This design was run with modified .lib files in place of the original ASAP7 PDK's. Gate delays, capacitances and power were changed (see the excerpt below), so these are not the results of the original ASAP7. The PDK's .lef, .gds and wire RC files are unchanged.

**src/rtl/cache_scan_seq_if.sv**
```systemverilog
// rtl/cache_scan_seq_if.sv - command and scan-port bundle for cache_scan_seq
interface cache_scan_seq_if;
  logic         cmd_vld_i;
  logic         cmd_rdy_o;
  logic         cmd_op_i;
  logic [31:0]  cmd_addr_i;
  logic [127:0] cmd_data_i;
  logic [3:0]   cmd_web_i;
  logic         scan_enb_o;
  logic [8:0]   scan_addr_o;
  logic [31:0]  scan_data_o;
  logic [3:0]   scan_web_tag_o;
  logic [3:0]   scan_web_cache_o;
  logic         scan_web_meta_o;
  logic         busy_o;
  logic         done_o;

  modport master (
    output cmd_vld_i, cmd_op_i, cmd_addr_i, cmd_data_i, cmd_web_i,
    input  cmd_rdy_o, scan_enb_o, scan_addr_o, scan_data_o, scan_web_tag_o,
           scan_web_cache_o, scan_web_meta_o, busy_o, done_o
  );

  modport slave (
    input  cmd_vld_i, cmd_op_i, cmd_addr_i, cmd_data_i, cmd_web_i,
    output cmd_rdy_o, scan_enb_o, scan_addr_o, scan_data_o, scan_web_tag_o,
           scan_web_cache_o, scan_web_meta_o, busy_o, done_o
  );
endinterface

```
**src/rtl/cache_scan_seq.sv**
```systemverilog
// rtl/cache_scan_seq.sv - turns fill/invalidate commands into cache scan-port write sequences
// Optional grant handshake before each sequence: CACHE_SCAN_SEQ_LOCK_EN.
module cache_scan_seq #(
  parameter int HOLD_CYCLES = 2
) (
  input  logic clk,
  input  logic reset_n,
`ifdef CACHE_SCAN_SEQ_LOCK_EN
  output logic lock_req_o,
  input  logic lock_gnt_i,
`endif
  cache_scan_seq_if.slave bus
);

  localparam logic [2:0] S_IDLE     = 3'd0;
  localparam logic [2:0] S_DATA     = 3'd1;
  localparam logic [2:0] S_META     = 3'd2;
  localparam logic [2:0] S_TAG      = 3'd3;
  localparam logic [2:0] S_INV      = 3'd4;
  localparam logic [2:0] S_HOLD     = 3'd5;
`ifdef CACHE_SCAN_SEQ_LOCK_EN
  localparam logic [2:0] S_WAIT_GNT = 3'd6;
`endif

  logic [2:0]   state, nxt_state;
  logic [1:0]   beat, nxt_beat;
  logic [3:0]   hold_cnt, nxt_hold;
  logic         accept;

  logic         op_q;
  logic [6:0]   idx_q;
  logic [22:0]  tag_q;
  logic [127:0] data_q;
  logic [3:0]   web_q;

  logic         op_e;
  logic [6:0]   idx_e;
  logic [22:0]  tag_e;
  logic [127:0] data_e;
  logic [3:0]   web_e;

  logic         n_enb, n_wm;
  logic [8:0]   n_addr;
  logic [31:0]  n_data;
  logic [3:0]   n_wt, n_wc;
  logic         unused_addr_lsb;

  assign accept        = bus.cmd_vld_i && (state == S_IDLE);
  assign bus.cmd_rdy_o = (state == S_IDLE);
  assign bus.busy_o    = (state != S_IDLE);
  assign unused_addr_lsb = ^bus.cmd_addr_i[1:0];

  // The first beat is computed from the live inputs in the accept cycle.
  assign op_e   = (state == S_IDLE) ? bus.cmd_op_i         : op_q;
  assign idx_e  = (state == S_IDLE) ? bus.cmd_addr_i[8:2]  : idx_q;
  assign tag_e  = (state == S_IDLE) ? bus.cmd_addr_i[31:9] : tag_q;
  assign data_e = (state == S_IDLE) ? bus.cmd_data_i       : data_q;
  assign web_e  = (state == S_IDLE) ? bus.cmd_web_i        : web_q;

  always_comb begin
    nxt_state = state;
    nxt_beat  = beat;
    nxt_hold  = hold_cnt;
    case (state)
      S_IDLE: begin
        if (accept) begin
          nxt_beat = 2'd0;
`ifdef CACHE_SCAN_SEQ_LOCK_EN
          nxt_state = S_WAIT_GNT;
`else
          nxt_state = op_e ? S_DATA : S_INV;
`endif
        end
      end
`ifdef CACHE_SCAN_SEQ_LOCK_EN
      S_WAIT_GNT: if (lock_gnt_i) nxt_state = op_e ? S_DATA : S_INV;
`endif
      S_DATA: begin
        if (beat == 2'd3) nxt_state = S_META;
        else              nxt_beat  = beat + 2'd1;
      end
      S_META: nxt_state = S_TAG;
      S_TAG, S_INV: begin
        nxt_state = S_HOLD;
        nxt_hold  = 4'(HOLD_CYCLES - 1);
      end
      S_HOLD: begin
        if (hold_cnt == 4'd0) nxt_state = S_IDLE;
        else                  nxt_hold  = hold_cnt - 4'd1;
      end
      default: nxt_state = S_IDLE;
    endcase
  end

  // Scan values for the state being entered; address/data hold when idle.
  always_comb begin
    n_enb  = 1'b1;
    n_addr = bus.scan_addr_o;
    n_data = bus.scan_data_o;
    n_wt   = 4'hF;
    n_wc   = 4'hF;
    n_wm   = 1'b1;
    case (nxt_state)
      S_DATA: begin
        n_enb  = 1'b0;
        n_addr = {idx_e, nxt_beat};
        n_data = data_e[{nxt_beat, 5'd0} +: 32];
        n_wc   = web_e;
      end
      S_META: begin
        n_enb  = 1'b0;
        n_addr = {2'b00, idx_e};
        n_data = 32'd0;
        n_wm   = 1'b0;
      end
      S_TAG: begin
        n_enb  = 1'b0;
        n_addr = {2'b00, idx_e};
        n_data = {1'b1, 8'd0, tag_e};
        n_wt   = web_e;
      end
      S_INV: begin
        n_enb  = 1'b0;
        n_addr = {2'b00, idx_e};
        n_data = 32'd0;
        n_wt   = 4'h0;
      end
      default: ;
    endcase
  end

  always_ff @(posedge clk) begin
    if (accept) begin
      op_q   <= bus.cmd_op_i;
      idx_q  <= bus.cmd_addr_i[8:2];
      tag_q  <= bus.cmd_addr_i[31:9];
      data_q <= bus.cmd_data_i;
      web_q  <= bus.cmd_web_i;
    end
  end

  always_ff @(posedge clk or negedge reset_n) begin
    if (!reset_n) begin
      state                <= S_IDLE;
      beat                 <= 2'd0;
      hold_cnt             <= 4'd0;
      bus.scan_enb_o       <= 1'b1;
      bus.scan_addr_o      <= 9'd0;
      bus.scan_data_o      <= 32'd0;
      bus.scan_web_tag_o   <= 4'hF;
      bus.scan_web_cache_o <= 4'hF;
      bus.scan_web_meta_o  <= 1'b1;
      bus.done_o           <= 1'b0;
`ifdef CACHE_SCAN_SEQ_LOCK_EN
      lock_req_o           <= 1'b0;
`endif
    end else begin
      state                <= nxt_state;
      beat                 <= nxt_beat;
      hold_cnt             <= nxt_hold;
      bus.scan_enb_o       <= n_enb;
      bus.scan_addr_o      <= n_addr;
      bus.scan_data_o      <= n_data;
      bus.scan_web_tag_o   <= n_wt;
      bus.scan_web_cache_o <= n_wc;
      bus.scan_web_meta_o  <= n_wm;
      bus.done_o           <= (state == S_HOLD) && (hold_cnt == 4'd0);
`ifdef CACHE_SCAN_SEQ_LOCK_EN
      lock_req_o           <= (nxt_state != S_IDLE);
`endif
    end
  end

endmodule

```
**src/flat_wrapper.sv**
```systemverilog
// flat-port wrapper written by rule: the top's interface ports become plain ports
module cache_scan_seq_flat 
#(
  parameter int HOLD_CYCLES = 2
)
  (clk, reset_n, bus_cmd_vld_i, bus_cmd_op_i, bus_cmd_addr_i, bus_cmd_data_i, bus_cmd_web_i, bus_cmd_rdy_o, bus_scan_enb_o, bus_scan_addr_o, bus_scan_data_o, bus_scan_web_tag_o, bus_scan_web_cache_o, bus_scan_web_meta_o, bus_busy_o, bus_done_o);
  cache_scan_seq_if bus_i ();
  input  logic clk;
  input  logic reset_n;
  input wire logic [$bits(bus_i.cmd_vld_i)-1:0] bus_cmd_vld_i;
  input wire logic [$bits(bus_i.cmd_op_i)-1:0] bus_cmd_op_i;
  input wire logic [$bits(bus_i.cmd_addr_i)-1:0] bus_cmd_addr_i;
  input wire logic [$bits(bus_i.cmd_data_i)-1:0] bus_cmd_data_i;
  input wire logic [$bits(bus_i.cmd_web_i)-1:0] bus_cmd_web_i;
  output wire logic [$bits(bus_i.cmd_rdy_o)-1:0] bus_cmd_rdy_o;
  output wire logic [$bits(bus_i.scan_enb_o)-1:0] bus_scan_enb_o;
  output wire logic [$bits(bus_i.scan_addr_o)-1:0] bus_scan_addr_o;
  output wire logic [$bits(bus_i.scan_data_o)-1:0] bus_scan_data_o;
  output wire logic [$bits(bus_i.scan_web_tag_o)-1:0] bus_scan_web_tag_o;
  output wire logic [$bits(bus_i.scan_web_cache_o)-1:0] bus_scan_web_cache_o;
  output wire logic [$bits(bus_i.scan_web_meta_o)-1:0] bus_scan_web_meta_o;
  output wire logic [$bits(bus_i.busy_o)-1:0] bus_busy_o;
  output wire logic [$bits(bus_i.done_o)-1:0] bus_done_o;
  assign bus_i.cmd_vld_i = bus_cmd_vld_i;
  assign bus_i.cmd_op_i = bus_cmd_op_i;
  assign bus_i.cmd_addr_i = bus_cmd_addr_i;
  assign bus_i.cmd_data_i = bus_cmd_data_i;
  assign bus_i.cmd_web_i = bus_cmd_web_i;
  assign bus_cmd_rdy_o = bus_i.cmd_rdy_o;
  assign bus_scan_enb_o = bus_i.scan_enb_o;
  assign bus_scan_addr_o = bus_i.scan_addr_o;
  assign bus_scan_data_o = bus_i.scan_data_o;
  assign bus_scan_web_tag_o = bus_i.scan_web_tag_o;
  assign bus_scan_web_cache_o = bus_i.scan_web_cache_o;
  assign bus_scan_web_meta_o = bus_i.scan_web_meta_o;
  assign bus_busy_o = bus_i.busy_o;
  assign bus_done_o = bus_i.done_o;
  cache_scan_seq #(.HOLD_CYCLES(HOLD_CYCLES)) u_core (.clk(clk), .reset_n(reset_n), .bus(bus_i));
endmodule
```
**config.mk**
```make
export PLATFORM = asap7
export DESIGN_NAME = cache_scan_seq_flat
export DESIGN_NICKNAME = d
export VERILOG_FILES = /design/src/rtl/cache_scan_seq_if.sv /design/src/rtl/cache_scan_seq.sv /design/src/flat_wrapper.sv
export SDC_FILE = /design/constraint.sdc
export NUM_CORES = 1
export LEC_CHECK = 0
export CAP_MARGIN = 15
export CORE_ASPECT_RATIO = 0.6
export CORE_MARGIN = 1
export CORE_UTILIZATION = 44
export CORNER = TC
export DETAILED_ROUTE_END_ITERATION = 16
export DONT_BUFFER_PORTS = 1
export HOLD_SLACK_MARGIN = 6.0
export MAX_ROUTING_LAYER = M5
export PLACE_DENSITY_LB_ADDON = 0.1
export SYNTH_ARGS = -nofsm -noshare
export SYNTH_HDL_FRONTEND = slang
export SYNTH_SLANG_ARGS = --single-unit
export TC_NLDM_LIB_FILES = /design/modified/asap7sc7p5t_AO_RVT_TT_nldm_211120.lib /design/modified/asap7sc7p5t_INVBUF_RVT_TT_nldm_220122.lib /design/modified/asap7sc7p5t_OA_RVT_TT_nldm_211120.lib /design/modified/asap7sc7p5t_SIMPLE_RVT_TT_nldm_211120.lib /design/modified/asap7sc7p5t_SEQ_RVT_TT_nldm_220123.lib
export TNS_END_PERCENT = 1
```
**constraint.sdc**
```tcl
# times in ps, capacitances in fF
create_clock -name clk -period 547 [get_ports clk]
set_clock_uncertainty 15 [all_clocks]
set_input_delay 54.7 -clock clk [delete_from_list [all_inputs] [get_ports clk]]
set_output_delay 54.7 -clock clk [all_outputs]
set_load 2 [all_outputs]
```
**asap7_excerpts/config.mk**
```make
# From asap7/config.mk (excerpt)
# The design's config.mk overrides what is set with ?=.
export DONT_USE_CELLS          = *x1p*_ASAP7* *xp*_ASAP7*
export DONT_USE_CELLS          += SDF* ICG*
export IO_PLACER_H             ?= M4
export IO_PLACER_V             ?= M5
export PLACE_DENSITY ?= 0.60
export MIN_ROUTING_LAYER       ?= M2
export MIN_CLK_ROUTING_LAYER   ?= M4
export MAX_ROUTING_LAYER       ?= M7
```
**asap7_excerpts/tech.lef**
```lef
# From asap7/lef/asap7_tech_1x_201209.lef (excerpt)
LAYER M2
  TYPE ROUTING ;
  DIRECTION HORIZONTAL ;
  WIDTH 0.018 ;
  PITCH 0.045 0.036 ;
END M2
LAYER M3
  TYPE ROUTING ;
  DIRECTION VERTICAL ;
  PITCH 0.036 ;
  WIDTH 0.018 ;
END M3
LAYER M4
  TYPE ROUTING ;
  DIRECTION HORIZONTAL ;
  PITCH 0.048 ;
  WIDTH 0.024 ;
END M4
LAYER M5
  TYPE ROUTING ;
  DIRECTION VERTICAL ;
  PITCH 0.048 ;
  WIDTH 0.024 ;
END M5
LAYER M6
  TYPE ROUTING ;
  DIRECTION HORIZONTAL ;
  PITCH 0.064 ;
  WIDTH 0.032 ;
END M6
LAYER M7
  TYPE ROUTING ;
  DIRECTION VERTICAL ;
  PITCH 0.064 ;
  WIDTH 0.032 ;
  TYPE ROUTING ;
  DIRECTION VERTICAL ;
END M7
# From asap7/lef/asap7sc7p5t_28_R_1x_220121a.lef (excerpt)
SITE asap7sc7p5t
  CLASS CORE ;
  SIZE 0.054 BY 0.270 ;
END asap7sc7p5t
```
**asap7_excerpts/setRC.tcl**
```tcl
# From asap7/setRC.tcl (excerpt)
# Resistance in kohm and capacitance in fF, per um of wire. Final timing uses extracted values instead.
set_layer_rc -layer M2 -resistance 4.62311E-02 -capacitance 1.84542E-01
set_layer_rc -layer M3 -resistance 3.63251E-02 -capacitance 1.53955E-01
set_layer_rc -layer M4 -resistance 2.03083E-02 -capacitance 1.89434E-01
set_layer_rc -layer M5 -resistance 1.93005E-02 -capacitance 1.71593E-01
set_layer_rc -layer M6 -resistance 1.18619E-02 -capacitance 1.76146E-01
set_layer_rc -layer M7 -resistance 1.25311E-02 -capacitance 1.47030E-01
set_wire_rc -signal -resistance 3.23151E-02 -capacitance 1.73323E-01
set_wire_rc -clock -resistance 5.13971E-02 -capacitance 1.44549E-01
```
**asap7_excerpts/modified/cells.lib**
```liberty
/* modified .lib: these are not the original PDK's values */
/* Excerpt of the modified library that the flow read. Cells: for some kinds of gate, the type with
   the most instances after synthesis (run 1). Some cells of the worst setup path after synthesis
   (run 1) are included. Delay tables are given for some arcs of that path, cut to the rows and
   columns near its slews and loads. Where several tables fit an arc's edges, the slowest sets its
   delay; tables that set no delay on this path are left out. The other tables are samples, cut to
   their first index points. Units and nominal conditions, the same in each file, are given once.
   Everything else is left out. */
/* /design/modified/asap7sc7p5t_AO_RVT_TT_nldm_211120.lib (modified) */
library (asap7sc7p5t_AO_RVT_TT_nldm_211120) {
  delay_model : table_lookup;
  capacitive_load_unit (1,ff);
  leakage_power_unit : "1pW";
  time_unit : "1ps";
  voltage_unit : "1V";
  nom_voltage : 0.7;
  lu_table_template (delay_template_7x7_x1) {
    variable_1 : input_net_transition;
    variable_2 : total_output_net_capacitance;
  }
  power_lut_template (power_template_7x7_x1) {
    variable_1 : input_transition_time;
    variable_2 : total_output_net_capacitance;
  }
  cell (AO21x1_ASAP7_75t_R) {
    area : 0.08748;
    leakage_power () {
      value : 69.1598;
    }
    pin (Y) {
      direction : output;
      function : "(A1 * A2) + (B)";
      timing () {
        related_pin : "B";
        timing_sense : positive_unate;
        timing_type : combinational;
        when : "(!A1 * A2)";
        cell_rise (delay_template_7x7_x1) {
          index_1 ("20, 40, 80");
          index_2 ("0.72, 1.44");
          values ( \
            "11.6443, 13.5974", \
            "14.2566, 16.2407", \
            "17.8042, 19.8376" \
          );
        }
      }
      internal_power () {
        related_pin : "B";
        when : "(!A1 * !A2)";
        rise_power (power_template_7x7_x1) {
          index_1 ("5, 10");
          index_2 ("0.72, 1.44");
          values ( \
            "0.127351, 0.132459", \
            "0.122109, 0.126929" \
          );
        }
      }
    }
    pin (A1) {
      direction : input;
      capacitance : 0.583826;
      rise_capacitance : 0.583826;
      fall_capacitance : 0.574853;
    }
    pin (A2) {
      direction : input;
      capacitance : 0.598521;
      rise_capacitance : 0.598521;
      fall_capacitance : 0.59809;
    }
    pin (B) {
      direction : input;
      capacitance : 0.599274;
      rise_capacitance : 0.592735;
      fall_capacitance : 0.599274;
    }
  }
}
/* /design/modified/asap7sc7p5t_INVBUF_RVT_TT_nldm_220122.lib (modified) */
library (asap7sc7p5t_INVBUF_RVT_TT_nldm_211120) {
  lu_table_template (delay_template_7x7_x1) {
    variable_1 : input_net_transition;
    variable_2 : total_output_net_capacitance;
  }
  cell (BUFx2_ASAP7_75t_R) {
    area : 0.0729;
    leakage_power () {
      value : 156.89;
    }
    pin (Y) {
      direction : output;
      function : "A";
      timing () {
        related_pin : "A";
        timing_sense : positive_unate;
        timing_type : combinational;
        cell_rise (delay_template_7x7_x1) {
          index_1 ("5, 10, 20, 40");
          index_2 ("5.76, 11.52, 23.04");
          values ( \
            "20.9678, 30.1131, 48.1686", \
            "22.4209, 31.5118, 49.5474", \
            "24.9127, 34.0015, 52.0744", \
            "29.3271, 38.4548, 56.4812" \
          );
        }
      }
    }
    pin (A) {
      direction : input;
      capacitance : 0.619764;
      rise_capacitance : 0.619764;
      fall_capacitance : 0.619707;
    }
  }
  cell (BUFx3_ASAP7_75t_R) {
    area : 0.08748;
    pin (Y) {
      direction : output;
      function : "A";
      timing () {
        related_pin : "A";
        timing_sense : positive_unate;
        timing_type : combinational;
        cell_fall (delay_template_7x7_x1) {
          index_1 ("20, 40");
          index_2 ("5.76, 11.52");
          values ( \
            "22.0985, 27.2361", \
            "27.1901, 32.4811" \
          );
        }
      }
    }
    pin (A) {
      direction : input;
      capacitance : 0.730324;
      rise_capacitance : 0.730324;
      fall_capacitance : 0.730297;
    }
  }
  cell (INVx1_ASAP7_75t_R) {
    area : 0.04374;
    leakage_power () {
      value : 29.6721;
    }
    pin (Y) {
      direction : output;
      function : "!A";
      timing () {
        related_pin : "A";
        timing_sense : negative_unate;
        timing_type : combinational;
        cell_rise (delay_template_7x7_x1) {
          index_1 ("5, 10");
          index_2 ("0.72, 1.44, 2.88");
          values ( \
            "7.18344, 10.2349, 16.1985", \
            "9.04733, 12.0805, 18.0054" \
          );
        }
      }
    }
    pin (A) {
      direction : input;
      capacitance : 0.68812;
      rise_capacitance : 0.68812;
      fall_capacitance : 0.687808;
    }
  }
}
/* /design/modified/asap7sc7p5t_OA_RVT_TT_nldm_211120.lib (modified) */
library (asap7sc7p5t_OA_RVT_TT_nldm_211120) {
  lu_table_template (delay_template_7x7_x1) {
    variable_1 : input_net_transition;
    variable_2 : total_output_net_capacitance;
  }
  cell (OA211x2_ASAP7_75t_R) {
    area : 0.11664;
    leakage_power () {
      value : 185.382;
    }
    pin (Y) {
      direction : output;
      function : "(A1 * B * C) + (A2 * B * C)";
      timing () {
        related_pin : "A1";
        timing_sense : positive_unate;
        timing_type : combinational;
        cell_rise (delay_template_7x7_x1) {
          index_1 ("5, 10, 20");
          index_2 ("1.44, 2.88, 5.76");
          values ( \
            "22.4023, 25.9675, 31.92", \
            "23.6022, 27.1719, 33.1173", \
            "26.2378, 29.7946, 35.7225" \
          );
        }
      }
    }
    pin (A1) {
      direction : input;
      capacitance : 0.575949;
      rise_capacitance : 0.570085;
      fall_capacitance : 0.575949;
    }
    pin (A2) {
      direction : input;
      capacitance : 0.609951;
      rise_capacitance : 0.609648;
      fall_capacitance : 0.609951;
    }
    pin (B) {
      direction : input;
      capacitance : 0.464698;
      rise_capacitance : 0.464698;
      fall_capacitance : 0.457308;
    }
    pin (C) {
      direction : input;
      capacitance : 0.477256;
      rise_capacitance : 0.477256;
      fall_capacitance : 0.46711;
    }
  }
}
/* /design/modified/asap7sc7p5t_SIMPLE_RVT_TT_nldm_211120.lib (modified) */
library (asap7sc7p5t_SIMPLE_RVT_TT_nldm_211120) {
  lu_table_template (delay_template_7x7_x1) {
    variable_1 : input_net_transition;
    variable_2 : total_output_net_capacitance;
  }
  power_lut_template (power_template_7x7_x1) {
    variable_1 : input_transition_time;
    variable_2 : total_output_net_capacitance;
  }
  cell (AND2x2_ASAP7_75t_R) {
    area : 0.08748;
    leakage_power () {
      value : 86.8759;
    }
    pin (Y) {
      direction : output;
      function : "(A * B)";
      timing () {
        related_pin : "A";
        timing_sense : positive_unate;
        timing_type : combinational;
        cell_rise (delay_template_7x7_x1) {
          index_1 ("5, 10, 20");
          index_2 ("1.44, 2.88, 5.76");
          values ( \
            "15.8935, 18.8242, 23.9161", \
            "16.8842, 19.8061, 24.9176", \
            "18.7724, 21.6893, 26.7878" \
          );
        }
      }
    }
    pin (A) {
      direction : input;
      capacitance : 0.488159;
      rise_capacitance : 0.488159;
      fall_capacitance : 0.474804;
    }
    pin (B) {
      direction : input;
      capacitance : 0.531585;
      rise_capacitance : 0.531285;
      fall_capacitance : 0.531585;
    }
  }
  cell (NAND2x1_ASAP7_75t_R) {
    area : 0.08748;
    leakage_power () {
      value : 78.4625;
    }
    pin (Y) {
      direction : output;
      function : "(!A) + (!B)";
    }
    pin (A) {
      direction : input;
      capacitance : 0.881263;
      rise_capacitance : 0.881263;
      fall_capacitance : 0.849034;
    }
    pin (B) {
      direction : input;
      capacitance : 0.881395;
      rise_capacitance : 0.88007;
      fall_capacitance : 0.881395;
    }
  }
  cell (NAND3x1_ASAP7_75t_R) {
    area : 0.16038;
    pin (Y) {
      direction : output;
      function : "(!A) + (!B) + (!C)";
      timing () {
        related_pin : "C";
        timing_sense : negative_unate;
        timing_type : combinational;
        cell_rise (delay_template_7x7_x1) {
          index_1 ("10, 20");
          index_2 ("0.72, 1.44, 2.88, 5.76, 11.52");
          values ( \
            "9.27165, 11.0672, 14.4992, 21.2257, 34.534", \
            "11.415, 13.1307, 16.6053, 23.3692, 36.6399" \
          );
        }
      }
    }
    pin (A) {
      direction : input;
      capacitance : 1.15129;
      rise_capacitance : 1.15032;
      fall_capacitance : 1.15129;
    }
    pin (B) {
      direction : input;
      capacitance : 1.12169;
      rise_capacitance : 1.12169;
      fall_capacitance : 1.07438;
    }
    pin (C) {
      direction : input;
      capacitance : 1.07512;
      rise_capacitance : 1.07512;
      fall_capacitance : 1.02334;
    }
  }
  cell (NOR2x1_ASAP7_75t_R) {
    area : 0.08748;
    leakage_power () {
      value : 70.574;
    }
    pin (Y) {
      direction : output;
      function : "(!A * !B)";
      timing () {
        related_pin : "B";
        timing_sense : negative_unate;
        timing_type : combinational;
        cell_fall (delay_template_7x7_x1) {
          index_1 ("20, 40");
          index_2 ("0.72, 1.44, 2.88");
          values ( \
            "6.6588, 8.45544, 11.3242", \
            "8.70863, 11.1574, 14.9365" \
          );
        }
      }
      internal_power () {
        related_pin : "B";
        rise_power (power_template_7x7_x1) {
          index_1 ("5, 10, 20");
          index_2 ("0.72, 1.44");
          values ( \
            "0.339841, 0.346501", \
            "0.329066, 0.339315", \
            "0.321669, 0.32713" \
          );
        }
      }
    }
    pin (A) {
      direction : input;
      capacitance : 1.02139;
      rise_capacitance : 0.983018;
      fall_capacitance : 1.02139;
    }
    pin (B) {
      direction : input;
      capacitance : 1.03752;
      rise_capacitance : 1.03752;
      fall_capacitance : 1.035;
    }
  }
  cell (OR4x1_ASAP7_75t_R) {
    area : 0.10206;
    leakage_power () {
      value : 48.8548;
    }
    pin (Y) {
      direction : output;
      function : "(A) + (B) + (C) + (D)";
      timing () {
        related_pin : "B";
        timing_sense : positive_unate;
        timing_type : combinational;
        cell_fall (delay_template_7x7_x1) {
          index_1 ("5, 10, 20");
          index_2 ("0.72, 1.44, 2.88");
          values ( \
            "27.4704, 30.725, 36.0148", \
            "28.2842, 31.5472, 36.8233", \
            "30.029, 33.2834, 38.5589" \
          );
        }
      }
    }
    pin (A) {
      direction : input;
      capacitance : 0.536558;
      rise_capacitance : 0.536558;
      fall_capacitance : 0.533248;
    }
    pin (B) {
      direction : input;
      capacitance : 0.496669;
      rise_capacitance : 0.486967;
      fall_capacitance : 0.496669;
    }
    pin (C) {
      direction : input;
      capacitance : 0.492999;
      rise_capacitance : 0.483326;
      fall_capacitance : 0.492999;
    }
    pin (D) {
      direction : input;
      capacitance : 0.510509;
      rise_capacitance : 0.499313;
      fall_capacitance : 0.510509;
    }
  }
  cell (TIEHIx1_ASAP7_75t_R) {
    area : 0.04374;
    leakage_power () {
      value : 1.0522;
    }
    pin (H) {
      direction : output;
      function : "1";
    }
  }
}
/* /design/modified/asap7sc7p5t_SEQ_RVT_TT_nldm_220123.lib (modified) */
library (asap7sc7p5t_SEQ_RVT_TT_nldm_220123) {
  lu_table_template (delay_template_7x7) {
    variable_1 : input_net_transition;
    variable_2 : total_output_net_capacitance;
  }
  power_lut_template (passive_power_template_7x1) {
    variable_1 : input_transition_time;
  }
  cell (DFFASRHQNx1_ASAP7_75t_R) {
    area : 0.37908;
    pin (QN) {
      direction : output;
      function : "IQN";
      timing () {
        related_pin : "CLK";
        timing_sense : non_unate;
        timing_type : rising_edge;
        cell_fall (delay_template_7x7) {
          index_1 ("5, 10");
          index_2 ("2.88, 5.76");
          values ( \
            "49.7399, 59.6775", \
            "51.0196, 60.9571" \
          );
        }
      }
    }
    pin (CLK) {
      direction : input;
      capacitance : 0.384206;
      rise_capacitance : 0.384206;
      fall_capacitance : 0.38271;
    }
    pin (D) {
      direction : input;
      capacitance : 0.466194;
      rise_capacitance : 0.466194;
      fall_capacitance : 0.463767;
    }
    pin (RESETN) {
      direction : input;
      capacitance : 0.614026;
      rise_capacitance : 0.614026;
      fall_capacitance : 0.611979;
    }
    pin (SETN) {
      direction : input;
      capacitance : 0.895944;
      rise_capacitance : 0.894109;
      fall_capacitance : 0.895944;
    }
    ff (IQN,IQNN) {
      clear : "!SETN";
      clocked_on : "CLK";
      next_state : "!D";
      preset : "!RESETN";
    }
  }
  cell (DFFHQNx1_ASAP7_75t_R) {
    area : 0.2916;
    leakage_power () {
      value : 183.79;
    }
    pin (QN) {
      direction : output;
      function : "IQN";
    }
    pin (CLK) {
      direction : input;
      capacitance : 0.394031;
      rise_capacitance : 0.393808;
      fall_capacitance : 0.394031;
      internal_power () {
        when : "(!D * !QN)";
        fall_power (passive_power_template_7x1) {
          index_1 ("5, 10");
          values ( \
            "1.00995, 1.00391" \
          );
        }
      }
    }
    pin (D) {
      direction : input;
      capacitance : 0.463822;
      rise_capacitance : 0.463822;
      fall_capacitance : 0.461236;
    }
    ff (IQN,IQNN) {
      clocked_on : "CLK";
      next_state : "!D";
    }
  }
}
```
The following results are with the modified .lib, not the original.
# Word level (Yosys, flattened, before mapping)
# Cells that the tools add are included.
[word_totals]
register_bits = 224
output_inout_bits = 54
word_cells = 63
[op_classes]
add_sub_neg = 2
n_eq_ne = 11
n_shift = 1
muxes = 21
n_reduce_logical = 13
[op_table]
columns = ["cell", "count"]
rows = [
  ["128-bit two-way mux", 1],
  ["128-bit by 8-bit variable part select with 32-bit output", 1],
  ["32-bit one-hot mux with 3 select lines", 1],
  ["23-bit two-way mux", 1],
  ["9-bit one-hot mux with 2 select lines", 1],
  ["4-bit one-hot mux with 2 select lines", 2],
  ["3-bit one-hot mux with 5 select lines", 1],
  ["3-bit by 2-bit == test with 1-bit output (second input constant)", 4],
  ["3-bit two-way mux", 4],
  ["4-bit two-way mux", 3],
  ["3-bit == test (second input constant)", 3],
  ["7-bit two-way mux", 1],
  ["3-bit by 1-bit == test with 1-bit output (second input constant)", 2],
  ["3-bit nonzero test", 2],
  ["4-bit logical NOT", 1],
  ["2-bit two-way mux", 2],
  ["2-bit one-hot mux with 2 select lines", 1],
  ["2-bit nonzero test", 2],
  ["2-bit OR reduction", 2],
  ["4-bit OR reduction", 1],
  ["4-bit by 1-bit subtractor with 4-bit output (second input constant)", 1],
  ["3-bit logical NOT", 1],
  ["1-bit two-way mux", 3],
  ["3-bit OR reduction", 1],
  ["other kinds (5)", 6],
]

# Longest topological paths before layout
# Gate-level depths: netlist (run 1).
[logic_depth]
depth_word = 8
depth_mapped = 10

# Worst setup path before layout (run 1)
# No wires, ideal clock.
[synth_path]
kind = "register to register"
start = "register u_core.state[0]"
end = "register u_core.bus.scan_data_o[10] (netlist name)"
setup_time_ps = 14.2
arrival_time_ps = 222.6
required_time_ps = 517.8
path_slack_ps = 295.2
path_stages_with_launch = 9
n_path_buf = 3
cell_sequence = "DFFASRHQNx1 BUFx3 NAND3x1 AO21x1 BUFx2 BUFx2 NOR2x1 OR4x1 NAND3x1"
[synth_via]
elab_chain_len = 8
word_cells_on_any_way = 26
cone_classes = "9 x eq/ne; 1 x shift; 11 x mux; 5 x reduce/logical"
[synth_rtl]
columns = ["item", "line_no", "text"]
rows = [
  ["from (decl)", "cache_scan_seq.sv:25", "logic [2:0] state, nxt_state;"],
  ["from (signal assigned)", "cache_scan_seq.sv:158", "state <= nxt_state;"],
  ["branches (longest 8 deep; another with 128-bit by 8-bit variable part select with 32-bit output)", "n/a", ""],
]
# Parallel ways; which one is timed is not known.
# A chain may end at the register's enable or synchronous reset.

# Worst setup path in the final report (run 1)
[layout_path]
start = "register u_core.state[1]"
end = "register u_core.bus.scan_data_o[1] (netlist name)"
[layout_via]
elab_chain_len = 8
word_cells_on_any_way = 26
cone_classes = "9 x eq/ne; 1 x shift; 11 x mux; 5 x reduce/logical"
[layout_rtl]
columns = ["item"]
rows = [
  ["branches (longest 8 deep; another with 128-bit by 8-bit variable part select with 32-bit output)"],
]
# Parallel ways; which one is timed is not known.

# The excerpt's cells in the synthesized netlist (run 1)
[synth_cells_by_type]
columns = ["cell", "count", "total_area_um2"]
rows = [
  ["AO21x1", 211, 18.458],
  ["NOR2x1", 197, 17.234],
  ["DFFHQNx1", 162, 47.239],
  ["INVx1", 102, 4.461],
  ["BUFx2", 75, 5.468],
  ["DFFASRHQNx1", 61, 23.124],
  ["NAND2x1", 55, 4.811],
  ["OA211x2", 25, 2.916],
  ["AND2x2", 23, 2.012],
  ["NAND3x1", 19, 3.047],
  ["OR4x1", 18, 1.837],
  ["BUFx3", 4, 0.350],
  ["TIEHIx1", 1, 0.044],
  ["other types (23)", 169, 20.222],
  ["total", 1122, 151.224],
]

# Worst setup path after synthesis (run 1), arc by arc
# No wires, ideal clock.
[synth_launch]
kind = "register to register"
launch_clk_at_ps = 0.0
[synth_arcs]
columns = ["cell", "pins", "edges", "in_slew_ps", "fanout", "output_load_fF", "cell_delay_ps", "out_arrival_ps"]
rows = [
  ["DFFASRHQNx1", "CLK->QN", "rise->fall", 0.0, 6, 4.29, 53.3, 53.3],
  ["BUFx3", "A->Y", "fall->fall", 34.9, 10, 6.61, 26.7, 80.0],
  ["NAND3x1", "C->Y", "fall->rise", 15.7, 9, 6.10, 23.2, 103.2],
  ["AO21x1", "B->Y", "rise->rise", 38.5, 1, 0.62, 13.8, 117.0],
  ["BUFx2", "A->Y", "rise->rise", 6.6, 8, 7.88, 24.8, 141.8],
  ["BUFx2", "A->Y", "rise->rise", 30.1, 10, 10.38, 34.4, 176.3],
  ["NOR2x1", "B->Y", "rise->fall", 38.7, 1, 0.50, 7.8, 184.1],
  ["OR4x1", "B->Y", "fall->fall", 7.7, 1, 1.02, 29.3, 213.4],
  ["NAND3x1", "C->Y", "fall->rise", 13.0, 1, 0.47, 9.3, 222.6],
]
[synth_path_end]
arrival_time_ps = 222.6
required_time_ps = 517.8
path_slack_ps = 295.2

The following results are with the modified .lib, not the original.
==> impl_summary.log, run 1 <==
[metrics] commonest non-fill, non-tap cell in the layout: BUFx2
[metrics] routed length on M3: 1687 um
[metrics] switching share of power: 27.47%
[metrics] global route overflow: 0
[metrics] setup repair after global routing missed its margin: no
[metrics] worst relative slew slack: 5.173%
[metrics] Cell Area, Synth: 151.2 sq um
[metrics] post-detailed-placement half-perimeter wirelength: 2582 um
[metrics] Die W: 25.93 um
[metrics] number of placed cells counting well taps: 1208
[metrics] uppermost signal routing layer after detailed routing: M5
[metrics] IO Port Bufs: 0
[metrics] per-cell via count in the routed design: 7.126
[metrics] clock tree from TritonCTS: built
[metrics] share of post-route cells with drive strength above 1: 37.97%
[metrics] power per cell area: 20280 nW/um^2
[metrics] crit-path max cell delay: 93 ps
[metrics] number of global-route vias before repair: 10134
[metrics] Reg-to-Reg End: u_core.bus.scan_data_o[1]
[metrics] Crit path required time: 588 ps
[metrics] Cell Rows: 52
[metrics] fin crit period: 395.5 ps
[metrics] Yosys top cell by area: DFFHQNx1
[metrics] buffer levels on the longest clock path: 3
[metrics] clock buffers created by TritonCTS: 12
[metrics] remaining design rule violation count: 0
[metrics] worst vdd rail ir drop: 5.227 mV
[metrics] Hold EP: u_core.web_q[0]
[metrics] portion of total power attributed to sequential cells: 45.2%
[metrics] status: finished clean
[metrics] Layout area overhead: 26.38%
[metrics] number of different library cells in the post-synthesis netlist: 36
[metrics] depth of the worst register-to-register path: 6
[metrics] worst reg2reg startpoint: u_core.state[1]
[metrics] detailed-route wire length per cell: 2.401 um
[metrics] Root Driver: BUFx8
[metrics] diodes inserted: 0
[metrics] proportion of register bits with asynchronous set or reset after synthesis: 27.35%
[metrics] wire length of the first global-routing pass: 5681 um
[metrics] proportion of netlist area held by the largest area contributor: 31.24%
[metrics] Max Fclk: 2528 MHz
[metrics] combinational group share of total power: 45.0%
[metrics] total negative setup slack: 0 ps
[metrics] synthesized instance count: 1122
[metrics] die boundary height: 16.36 um
[metrics] final routed wirelength across all metal layers: 4101 um
[metrics] number of synthesized register bits: 223
[metrics] clock network fraction of total power: 9.8%
[metrics] number of failing hold endpoints at the final stage: 0
[metrics] series of cell instances along the critical path: NAND2x2, OA21x2, AO21x1, INVx2, OA211x2, OR3x1
[metrics] Total Nets Final: 1767
[metrics] Final Max Slew Viols: 0
[metrics] Worst Max-Slew Pin Slew: 303.4 ps
[metrics] I/O pin cnt: 222
[metrics] M2 wire length: 1829 um
[metrics] sinks on the clock net: 223
[metrics] Net Switching: 1.065 mW
[metrics] synth top area cells: DFFHQNx1, DFFASRHQNx1, AO21x1
[metrics] worst path arrival time: 437 ps
[metrics] setup violators final: 0
[metrics] clock latency of the later-clocked register in the worst-skew pair: 64 ps
[metrics] Worst Hold Launch: bus_cmd_vld_i
[metrics] worst-path fanout max: 26
[metrics] sequential element share of the synthesized area: 46.53%
[metrics] average cell area after synthesis: 0.1348 sq um
[metrics] CTS H-Tree Depth: 1
[metrics] count of vias placed by the detailed router: 12172
[metrics] final RePlAce weighted congestion: 0.5937
[metrics] Floorplan Core Area: 335.1 sq um
[metrics] synthesis warning total: 1
[metrics] top_reg_cell synth: DFFHQNx1
[metrics] crit path capture type: flop
[metrics] M4 routed wirelength: 419 um
[metrics] Reg clk slew, reported paths: 15 ps
[metrics] maximum number of pins on one net before global-route repair: 194
[metrics] slowest cell on the critical path: INVx2
[metrics] global-route usage over all layers: 13.98%
[metrics] total leakage power: 128.6 nW
[metrics] reg2reg setup slack: 151 ps
[metrics] type of the worst min-delay path: input pin to flop
[metrics] die footprint: 424.3 sq um
[metrics] first-pass detailed-route iteration total: 4
[metrics] fraction of the cycle the final worst path needs: 72.31%
[metrics] starting density of the core: 45.13%
[metrics] post-CTS setup buffers: 0
[metrics] Pint: 2.811 mW
[metrics] DRT antenna net count: 0
[metrics] Cell Count, Final, Fillers Out: 1708
[metrics] starting DRC count in detailed routing: 304
[metrics] Worst Hold Depth: 2
[metrics] max capacitance violation total: 0
[metrics] highest-count cells in the layout ignoring fill and taps: BUFx2, AO21x1, NOR2x1, DFFHQNx1, INVx1
[metrics] element type at the critical path start: flop
[metrics] start-to-end type of the worst setup path: flop to flop
## flip-flops by register name, summed over array words and instances (netlist names)
name and cells:
u_core.beat 2, u_core.bus.done_o 1, u_core.bus.scan_addr_o 9, u_core.bus.scan_data_o 32, u_core.bus.scan_enb_o 1, u_core.bus.scan_web_cache_o 4, u_core.bus.scan_web_meta_o 1, u_core.bus.scan_web_tag_o 4
u_core.data_q 128, u_core.hold_cnt 4, u_core.idx_q 7, u_core.state 3, u_core.tag_q 23, u_core.web_q 4
## power by group through the flow
stage,combinational [mW],sequential (mW),clock [mW]
2_1_floorplan,1.34,1.74,0
3_3_place_gp,1.38,1.78,0
3_5_place_dp,1.38,1.78,0
4_1_cts,1.63,1.75,0.382
5_1_grt,1.81,1.76,0.395
6_report,1.74,1.75,0.379
## routing by layer
metal  vias to the layer above  GRT usage, %
M7                           -             -
M6                           0             -
M5                           0         2.786
M4                         169         4.735
M3                         774         17.83
M2                        6554         27.78
M1                        4675             -
## stage by stage
stage	hold WS [ps]	power, mW	utilization (%)	worst slack, ps	cell area, sq um
after floorplan	19.97	3.082	-	295.2	153.8
after global placement	24.20	3.154	45.13	161.2	151.2
after detailed placement	23.87	3.158	45.13	156.1	151.2
after CTS	-24.01	3.764	51.83	152.1	173.7
after global routing	5.868	3.972	57.03	135.9	191.1
final	5.029	3.876	57.03	151.5	191.1
## worst max-delay path, delay by kind of cell (launching register included)
family | cells | cell delay (ps)
AO/OA/AOI/OAI | 3 | 134
buffers and inverters | 1 | 93
flip-flops | 1 | 84
AND/OR/NAND/NOR | 2 | 46
## cell families after synthesis
logic type             count (synthesis)  share of synthesized area, %
AO/OA/AOI/OAI                        350                         24.05
buffers and inverters                187                         7.202
flip-flops                           223                         46.53
other                                  1                       0.02892
AND/OR/NAND/NOR                      361                         22.19
## timing repair
action | CTS | global route
hold buffers | 247 | 233
gates resized for setup | 0 | 0
hold endpoints to repair | 264 | 198
## cell type report
class / instances / area [sq um]
clock buffer: 18 / 4.330
multi-input combinational: 711 / 69.93
fill: 1725 / 144.0
sequential: 223 / 70.36
clock inverter: 1 / 0.1166
tap: 104 / 3.033
inverter: 105 / 4.666
tie: 61 / 2.668
timing repair buffer: 485 / 36.01
## synth_stat cells (all sizes together) (12+ instances only)
library cell	n
AO32	18
DFFHQN	162
OA211	25
NAND3	19
AND2	24
AO21	211
OR3	13
OA21	25
DFFASRHQN	61
AO221	24
AOI21	12
NOR2	197
OA22	17
NAND2	56
INV	105
AND3	23
BUF	82
OR4	18
## how the worst max path moves through the flow
stage | from | to | cells after the start
after floorplan | u_core.state[0] | u_core.bus.scan_data_o[10] | 8
after global placement | u_core.state[1] | u_core.bus.scan_data_o[31] | 6
after detailed placement | u_core.state[1] | u_core.bus.scan_data_o[1] | 6
after CTS | u_core.state[1] | u_core.bus.scan_data_o[18] | 6
after global routing | u_core.state[1] | u_core.bus.scan_data_o[1] | 6
final | u_core.state[1] | u_core.bus.scan_data_o[1] | 6
Power figures use the tool's default switching activity.
==> run 2: changes to the inputs <==
Settings changed: ABC_AREA from default to 1.
Clock period 547 ps to 370 ps, I/O delays scaled along.
The following results are with the modified .lib, not the original.
==> impl_summary.log, run 2 <==
[metrics] element type at the critical path start: flop
[metrics] fin crit period: 320.9 ps (-74.62 ps)
[metrics] proportion of register bits with asynchronous set or reset after synthesis: 27.35% (unchanged)
[metrics] synthesis warning total: 1 (unchanged)
[metrics] start-to-end type of the worst setup path: flop to flop
[metrics] final RePlAce weighted congestion: 0.5926 (-0.19%)
[metrics] Reg clk slew, reported paths: 25 ps (+10 ps)
[metrics] crit path capture type: flop
[metrics] sequential element share of the synthesized area: 38.53% (-8.0 points)
[metrics] commonest non-fill, non-tap cell in the layout: BUFx2
[metrics] post-detailed-placement half-perimeter wirelength: 2810 um (+8.8%)
[metrics] violations in the final reports: max-slew violations
[metrics] starting DRC count in detailed routing: 268 (-12%)
[metrics] Worst Hold Depth: 8 (+6)
[metrics] reg2reg setup slack: 49 ps (-102 ps)
[metrics] Die W: 28.30 um (+9.1%)
[metrics] Worst Hold Launch: bus_cmd_data_i[74]
[metrics] worst path arrival time: 366 ps (-70 ps)
[metrics] setup repair after global routing missed its margin: no
[metrics] top_reg_cell synth: DFFHQNx1
[metrics] total leakage power: 155.7 nW (+21%)
[metrics] Cell Rows: 58 (+12%)
[metrics] proportion of netlist area held by the largest area contributor: 25.87% (-5.4 points)
[metrics] synth top area cells: DFFHQNx1, NOR2x1, NAND2x1
[metrics] setup violators final: 0 (unchanged)
[metrics] Layout area overhead: 30.30%
[metrics] die footprint: 503.2 sq um (+19%)
[metrics] worst vdd rail ir drop: 10.93 mV (+110%)
[metrics] detailed-route wire length per cell: 1.972 um (-18%)
[metrics] starting density of the core: 44.44% (-0.69 points)
[metrics] highest-count cells in the layout ignoring fill and taps: BUFx2, NOR2x1, NAND2x1, AO21x1, DFFHQNx1
[metrics] maximum number of pins on one net before global-route repair: 107 (-45%)
[metrics] depth of the worst register-to-register path: 6 (unchanged)
[metrics] Yosys top cell by area: DFFHQNx1
[metrics] Root Driver: BUFx8
[metrics] status: complete, but fails checks
[metrics] DRT antenna net count: 0 (unchanged)
[metrics] worst reg2reg startpoint: u_core.state[2]
[metrics] type of the worst min-delay path: input pin to flop
[metrics] max capacitance violation total: 0 (unchanged)
[metrics] diodes inserted: 0 (unchanged)
[metrics] flip-flop count of the largest register after layout: 128 (unchanged)
[metrics] Worst Hold Margin: 2.248 ps (-2.781 ps)
[metrics] Synth top cells by count: NOR2x1, NAND2x1, AO21x1
[metrics] number of global-route vias before repair: 12339 (+22%)
[metrics] Crit path required time: 415 ps (-173 ps)
[metrics] fraction of the cycle the final worst path needs: 86.73% (+14 points)
[metrics] final routed wirelength across all metal layers: 4443 um (+8.3%)
[metrics] synthesized instance count: 1426 (+27%)
[metrics] IO Port Bufs: 0 (unchanged)
[metrics] CTS H-Tree Depth: 1 (unchanged)
[metrics] overall power after layout: 7.562 mW (+95%)
[metrics] worst-path fanout max: 106 (+310%)
[metrics] Floorplan Core Area: 411.0 sq um (+23%)
[metrics] number of different library cells in the post-synthesis netlist: 31 (-14%)
[metrics] Worst Max-Slew Pin Slew: 348.5 ps (+45.01 ps)
[metrics] sinks on the clock net: 223 (unchanged)
[metrics] wire length of the first global-routing pass: 6356 um (+12%)
[metrics] clock latency of the later-clocked register in the worst-skew pair: 68 ps (+4 ps)
[metrics] number of hold buffers added after cts: 316 (+28%)
[metrics] register containing the most flip-flops in the final layout: u_core.data_q
[metrics] remaining design rule violation count: 0 (unchanged)
[metrics] Final Max Slew Viols: 41 (+41)
[metrics] total negative setup slack: 0 ps (unchanged)
[metrics] first-pass detailed-route iteration total: 4 (unchanged)
[metrics] power per cell area: 31780 nW/um^2 (+57%)
[metrics] clock buffers created by TritonCTS: 12 (unchanged)
[metrics] Cell Area, Synth: 182.6 sq um (+21%)
[metrics] number of synthesized register bits: 223 (unchanged)
[metrics] average cell area after synthesis: 0.1281 sq um (-5.0%)
[metrics] per-cell via count in the routed design: 6.469 (-9.2%)
[metrics] count of vias placed by the detailed router: 14574 (+20%)
[metrics] post-CTS setup buffers: 0 (unchanged)
[metrics] I/O pin cnt: 222 (unchanged)
[metrics] global route overflow: 0 (unchanged)
[metrics] most used standard cell by instance count after synthesis: NOR2x1
[metrics] number of failing hold endpoints at the final stage: 0 (unchanged)
[metrics] Hold EP: u_core.bus.scan_data_o[10]
[metrics] Total Nets Final: 2269 (+28%)
[metrics] clock tree from TritonCTS: built
[metrics] die boundary height: 17.78 um (+8.7%)
[metrics] global-route usage over all layers: 12.66% (-1.3 points)
[metrics] share of post-route cells with drive strength above 1: 34.93% (-3.0 points)
[metrics] Reg-to-Reg End: u_core.data_q[31]
[metrics] Max Fclk: 3116 MHz (+23%)
[metrics] buffer levels on the longest clock path: 3 (unchanged)
[metrics] leading registers by flop count: u_core.data_q (128), u_core.bus.scan_data_o (32), u_core.tag_q (23)
[metrics] Post-Route Utilization: 57.90% (+0.87 points)
[metrics] post-CTS resize count: 0 (unchanged)
[metrics] worst relative slew slack: -8.891% (-14 points)
run 2: cell count changes after synthesis, sizes merged, moves of 20 or more:
cell   delta
NAND2   +218
OA21     -23
AO221    -20
NAND3    +45
OA211    -25
NOR2    +100
AOI21   +112
AND2     -23
AOI22    +29
AND3     -22
run 2: cells by family after synthesis:
family / share of synthesized area, %
DFF: 38.53
and+or+nand+nor: 33.87
xor gates and xnor gates: 0.08782
buffers and inverters: 7.049
AOI/OAI and AO/OA: 20.44
other: 0.02395
run 2: how the worst max path moves through the flow:
stage / cells after the start / slack, ps / to / start
5_1_grt: 13 / 52 / u_core.bus.scan_data_o[5] / u_core.state[0]
4_1_cts: 4 / 68 / bus_busy_o / u_core.state[1]
3_3_place_gp: 10 / 98 / u_core.bus.scan_data_o[26] / u_core.state[0]
3_5_place_dp: 10 / 98 / u_core.bus.scan_data_o[26] / u_core.state[0]
2_1_floorplan: 8 / 158 / u_core.bus.scan_data_o[10] / u_core.state[2]
6_report: 6 / 49 / u_core.data_q[31] / u_core.state[2]
run 2: layout make-up:
cell class	instances	area, sq um
clock buffers	18	4.811
clock inverters	2	0.1604
repair buffers	700	52.09
tie cells	61	2.668
inverters	96	4.257
flip-flops and latches	223	70.36
fillers	2193	173.0
multi-input cells	1007	99.35
well taps	146	4.257
run 2: where the power goes:
group          leakage (nW)  switching, mW  internal, mW
clock                  8.69          0.238         0.377
sequential             38.1          0.266          2.35
combinational           109           2.12          2.21
run 2: critical path: stages (launching register included):
cell         delay [ps]
DFFASRHQNx1          57
INVx4                25
NOR3x2               21
BUFx6f               32
NOR2x1               21
AO21x1               17
BUFx2                15
run 2: layer usage:
layer / global-route usage (%) / up-vias / share of wire (%) / routed length [um]
M1: - / 5852 / - / -
M2: 22.44 / 7853 / 39 / 1742
M3: 19.73 / 680 / 50 / 2231
M4: 2.557 / 189 / 6.5 / 287
M5: 2.676 / 0 / 4.1 / 181
M6: - / 0 / 0 / 0
M7: - / - / 0 / 0
run 2: stage by stage:
stage          setup slack [ps]  cell area, sq um  instances
3_5_place_dp              97.65             183.8       1558
3_3_place_gp              97.94             183.8       1558
6_report                  49.08             238.0       2253
4_1_cts                   67.84             211.8       1894
5_1_grt                   51.53             238.0       2253
2_1_floorplan             158.3             185.3       1486
==> run 3: changes to the inputs <==
Settings changed: ABC_AREA 1 to default, GPL_TIMING_DRIVEN from default to 0.
The following results are with the modified .lib, not the original.
==> impl_summary.log, run 3 (same netlist as run 1, synthesis figures left out) <==
[metrics] maximum number of pins on one net before global-route repair: 62 (-42%)
[metrics] wire length of the first global-routing pass: 6381 um (+0.39%)
[metrics] clock tree from TritonCTS: built
[metrics] setup violators final: 0 (unchanged)
[metrics] crit-path max cell delay: 62 ps (+4 ps)
[metrics] Root Driver: BUFx8
[metrics] Critical Path Most Common Cell: BUFx2
[metrics] register containing the most flip-flops in the final layout: u_core.data_q
[metrics] first-pass detailed-route iteration total: 5 (+1)
[metrics] IO Port Bufs: 0 (unchanged)
[metrics] total negative setup slack: 0 ps (unchanged)
[metrics] die boundary height: 16.36 um (-8.0%)
[metrics] Die W: 25.93 um (-8.4%)
[metrics] Worst Setup Slack post-DPL: 79.54 ps (-18.11 ps)
[metrics] commonest non-fill, non-tap cell in the layout: BUFx2
[metrics] flip-flop count of the largest register after layout: 128 (unchanged)
[metrics] CTS H-Tree Depth: 1 (unchanged)
[metrics] die footprint: 424.3 sq um (-16%)
[metrics] number of failing hold endpoints at the final stage: 50 (+50)
[metrics] buffer levels on the longest clock path: 3 (unchanged)
[metrics] starting DRC count in detailed routing: 281 (+4.9%)
[metrics] slowest cell on the critical path: DFFASRHQNx1
[metrics] start-to-end type of the worst setup path: flop to output pin
[metrics] share of post-route cells with drive strength above 1: 44.07% (+9.1 points)
[metrics] DRT antenna net count: 0 (unchanged)
[metrics] worst relative slew slack: 26.23% (+35 points)
[metrics] status: complete, but fails checks
[metrics] Worst Max-Slew Pin Slew: 236.1 ps (-112.4 ps)
[metrics] worst vdd rail ir drop: 7.628 mV (-30%)
[metrics] Total Nets Final: 1941 (-14%)
[metrics] fraction of the cycle the final worst path needs: 87.11% (+0.37 points)
[metrics] series of cell instances along the critical path: BUFx3, NAND3x1, BUFx2, BUFx2
[metrics] Cell Count, Final, Fillers Out: 1883 (-16%)
[metrics] Worst Hold Margin: -14.87 ps (-17.11 ps)
[metrics] violations in the final reports: negative hold slack
[metrics] type of the worst min-delay path: input pin to flop
[metrics] Reg clk slew, reported paths: 20 ps (-5 ps)
[metrics] I/O pin cnt: 222 (unchanged)
[metrics] starting density of the core: 45.13% (+0.69 points)
[metrics] element type at the critical path start: flop
[metrics] final routed wirelength across all metal layers: 4717 um (+6.2%)
[metrics] number of buffers and inverters on the critical path: 3 (unchanged)
[metrics] count of vias placed by the detailed router: 13484 (-7.5%)
[metrics] max capacitance violation total: 0 (unchanged)
[metrics] global route overflow: 0 (unchanged)
[metrics] remaining design rule violation count: 0 (unchanged)
[metrics] number of global-route vias before repair: 10774 (-13%)
[metrics] Floorplan Core Area: 335.1 sq um (-18%)
[metrics] Cell Rows: 52 (-10%)
[metrics] power per cell area: 29400 nW/um^2 (-7.5%)
[metrics] sinks on the clock net: 223 (unchanged)
[metrics] crit path capture type: output pin
[metrics] setup repair after global routing missed its margin: no
[metrics] number of placed cells counting well taps: 1286 (-17%)
[metrics] post-CTS setup buffers: 0 (unchanged)
[metrics] worst-path fanout max: 10 (-91%)
[metrics] per-cell via count in the routed design: 7.161 (+11%)
[metrics] Top Family by Delay on Critical Path: buffers and inverters
[metrics] Max Fclk: 3103 MHz (-0.43%)
[metrics] Post-Route Utilization: 60.79% (+2.9 points)
[metrics] post-detailed-placement half-perimeter wirelength: 3249 um (+16%)
[metrics] clock latency of the later-clocked register in the worst-skew pair: 67 ps (about the same)
[metrics] Crit path required time: 318 ps (-97 ps)
[metrics] Layout area overhead: 34.70%
[metrics] detailed-route wire length per cell: 2.505 um (+27%)
[metrics] clock buffers created by TritonCTS: 12 (unchanged)
[metrics] Setup WS post-layout: 47.71 ps (-1.374 ps)
[metrics] highest-count cells in the layout ignoring fill and taps: BUFx2, AO21x1, NOR2x1, DFFHQNx1, INVx1
[metrics] final RePlAce weighted congestion: 0.6264 (+5.7%)
[metrics] worst path arrival time: 270 ps (-96 ps)
[metrics] fin crit period: 322.3 ps (+1.374 ps)
[metrics] diodes inserted: 0 (unchanged)
[metrics] leading registers by flop count: u_core.data_q (128), u_core.bus.scan_data_o (32), u_core.tag_q (23)
[metrics] global-route usage over all layers: 16.11% (+3.5 points)
[metrics] total leakage power: 144.0 nW (-7.5%)
[metrics] Final Max Slew Viols: 0 (-100%)
-- run 3: cell types whose count changed in the layout (fill, tap and decap cells not counted), moves of 25 or more --
cell,delta
NAND2x1,-216
NAND3x1,-45
NOR2x1,-97
OA211x2,+25
AOI22x1,-29
AOI21x1,-112
-- run 3: power breakdown --
group	switching, mW	internal, mW
registers	0.251	2.32
clock network	0.233	0.340
logic	1.21	1.63
-- run 3: metal layers --
layer,part of all wire (%),GRT usage [%],vias up,wire length (um)
M1,-,-,5024,-
M2,41,32.03,7246,1920
M3,42,21.13,1034,1993
M4,13,4.980,180,616
M5,3.9,2.951,0,186
M6,0,-,0,0
M7,0,-,-,0
-- run 3: tightest hold or removal path, cell delays in order --
cell and delay (ps):
BUFx2 14, AO21x1 13, BUFx2 13
-- run 3: metrics by stage --
stage               area, sq um  power (mW)
finish                    203.7       5.989
global route              203.7       6.126
CTS                       180.7       5.787
detailed placement        156.9       4.860
global placement          156.9       4.850
floorplan                 153.8       4.556
-- run 3: final timing paths --
check / start / to / slack (ps) / cells past startpoint
max in group asynchronous: reset_n / u_core.bus.scan_web_meta_o / 237 / 2
max: u_core.state[0] / bus_busy_o / 48 / 4
min in group asynchronous: reset_n / u_core.bus.scan_data_o[28] / 2 / 2
min: bus_cmd_data_i[22] / u_core.data_q[22] / -15 / 3
min reg2reg: u_core.hold_cnt[3] / u_core.hold_cnt[3] / 24 / 1
max reg2reg: u_core.state[0] / u_core.bus.scan_data_o[9] / 64 / 9
-- run 3: final cells by class --
class / count / area, sq um
Fill cell: 1828 / 131.4
Multi-Input combinational cell: 711 / 69.93
Clock buffer: 18 / 4.374
Clock inverter: 2 / 0.3791
Tie cell: 61 / 2.668
Buffer: 82 / 6.226
Inverter: 105 / 4.666
Sequential cell: 223 / 70.36
Tap cell: 104 / 3.033
Timing Repair Buffer: 577 / 42.06
-- run 3: what timing repair did --
| item | in CTS | in global routing |
|---|---|---|
| endpoints found under the setup margin | 0 | 0 |
| hold buffers | 262 | 315 |
| hold endpoints to repair | 273 | 209 |
| resized for setup | 0 | 0 |
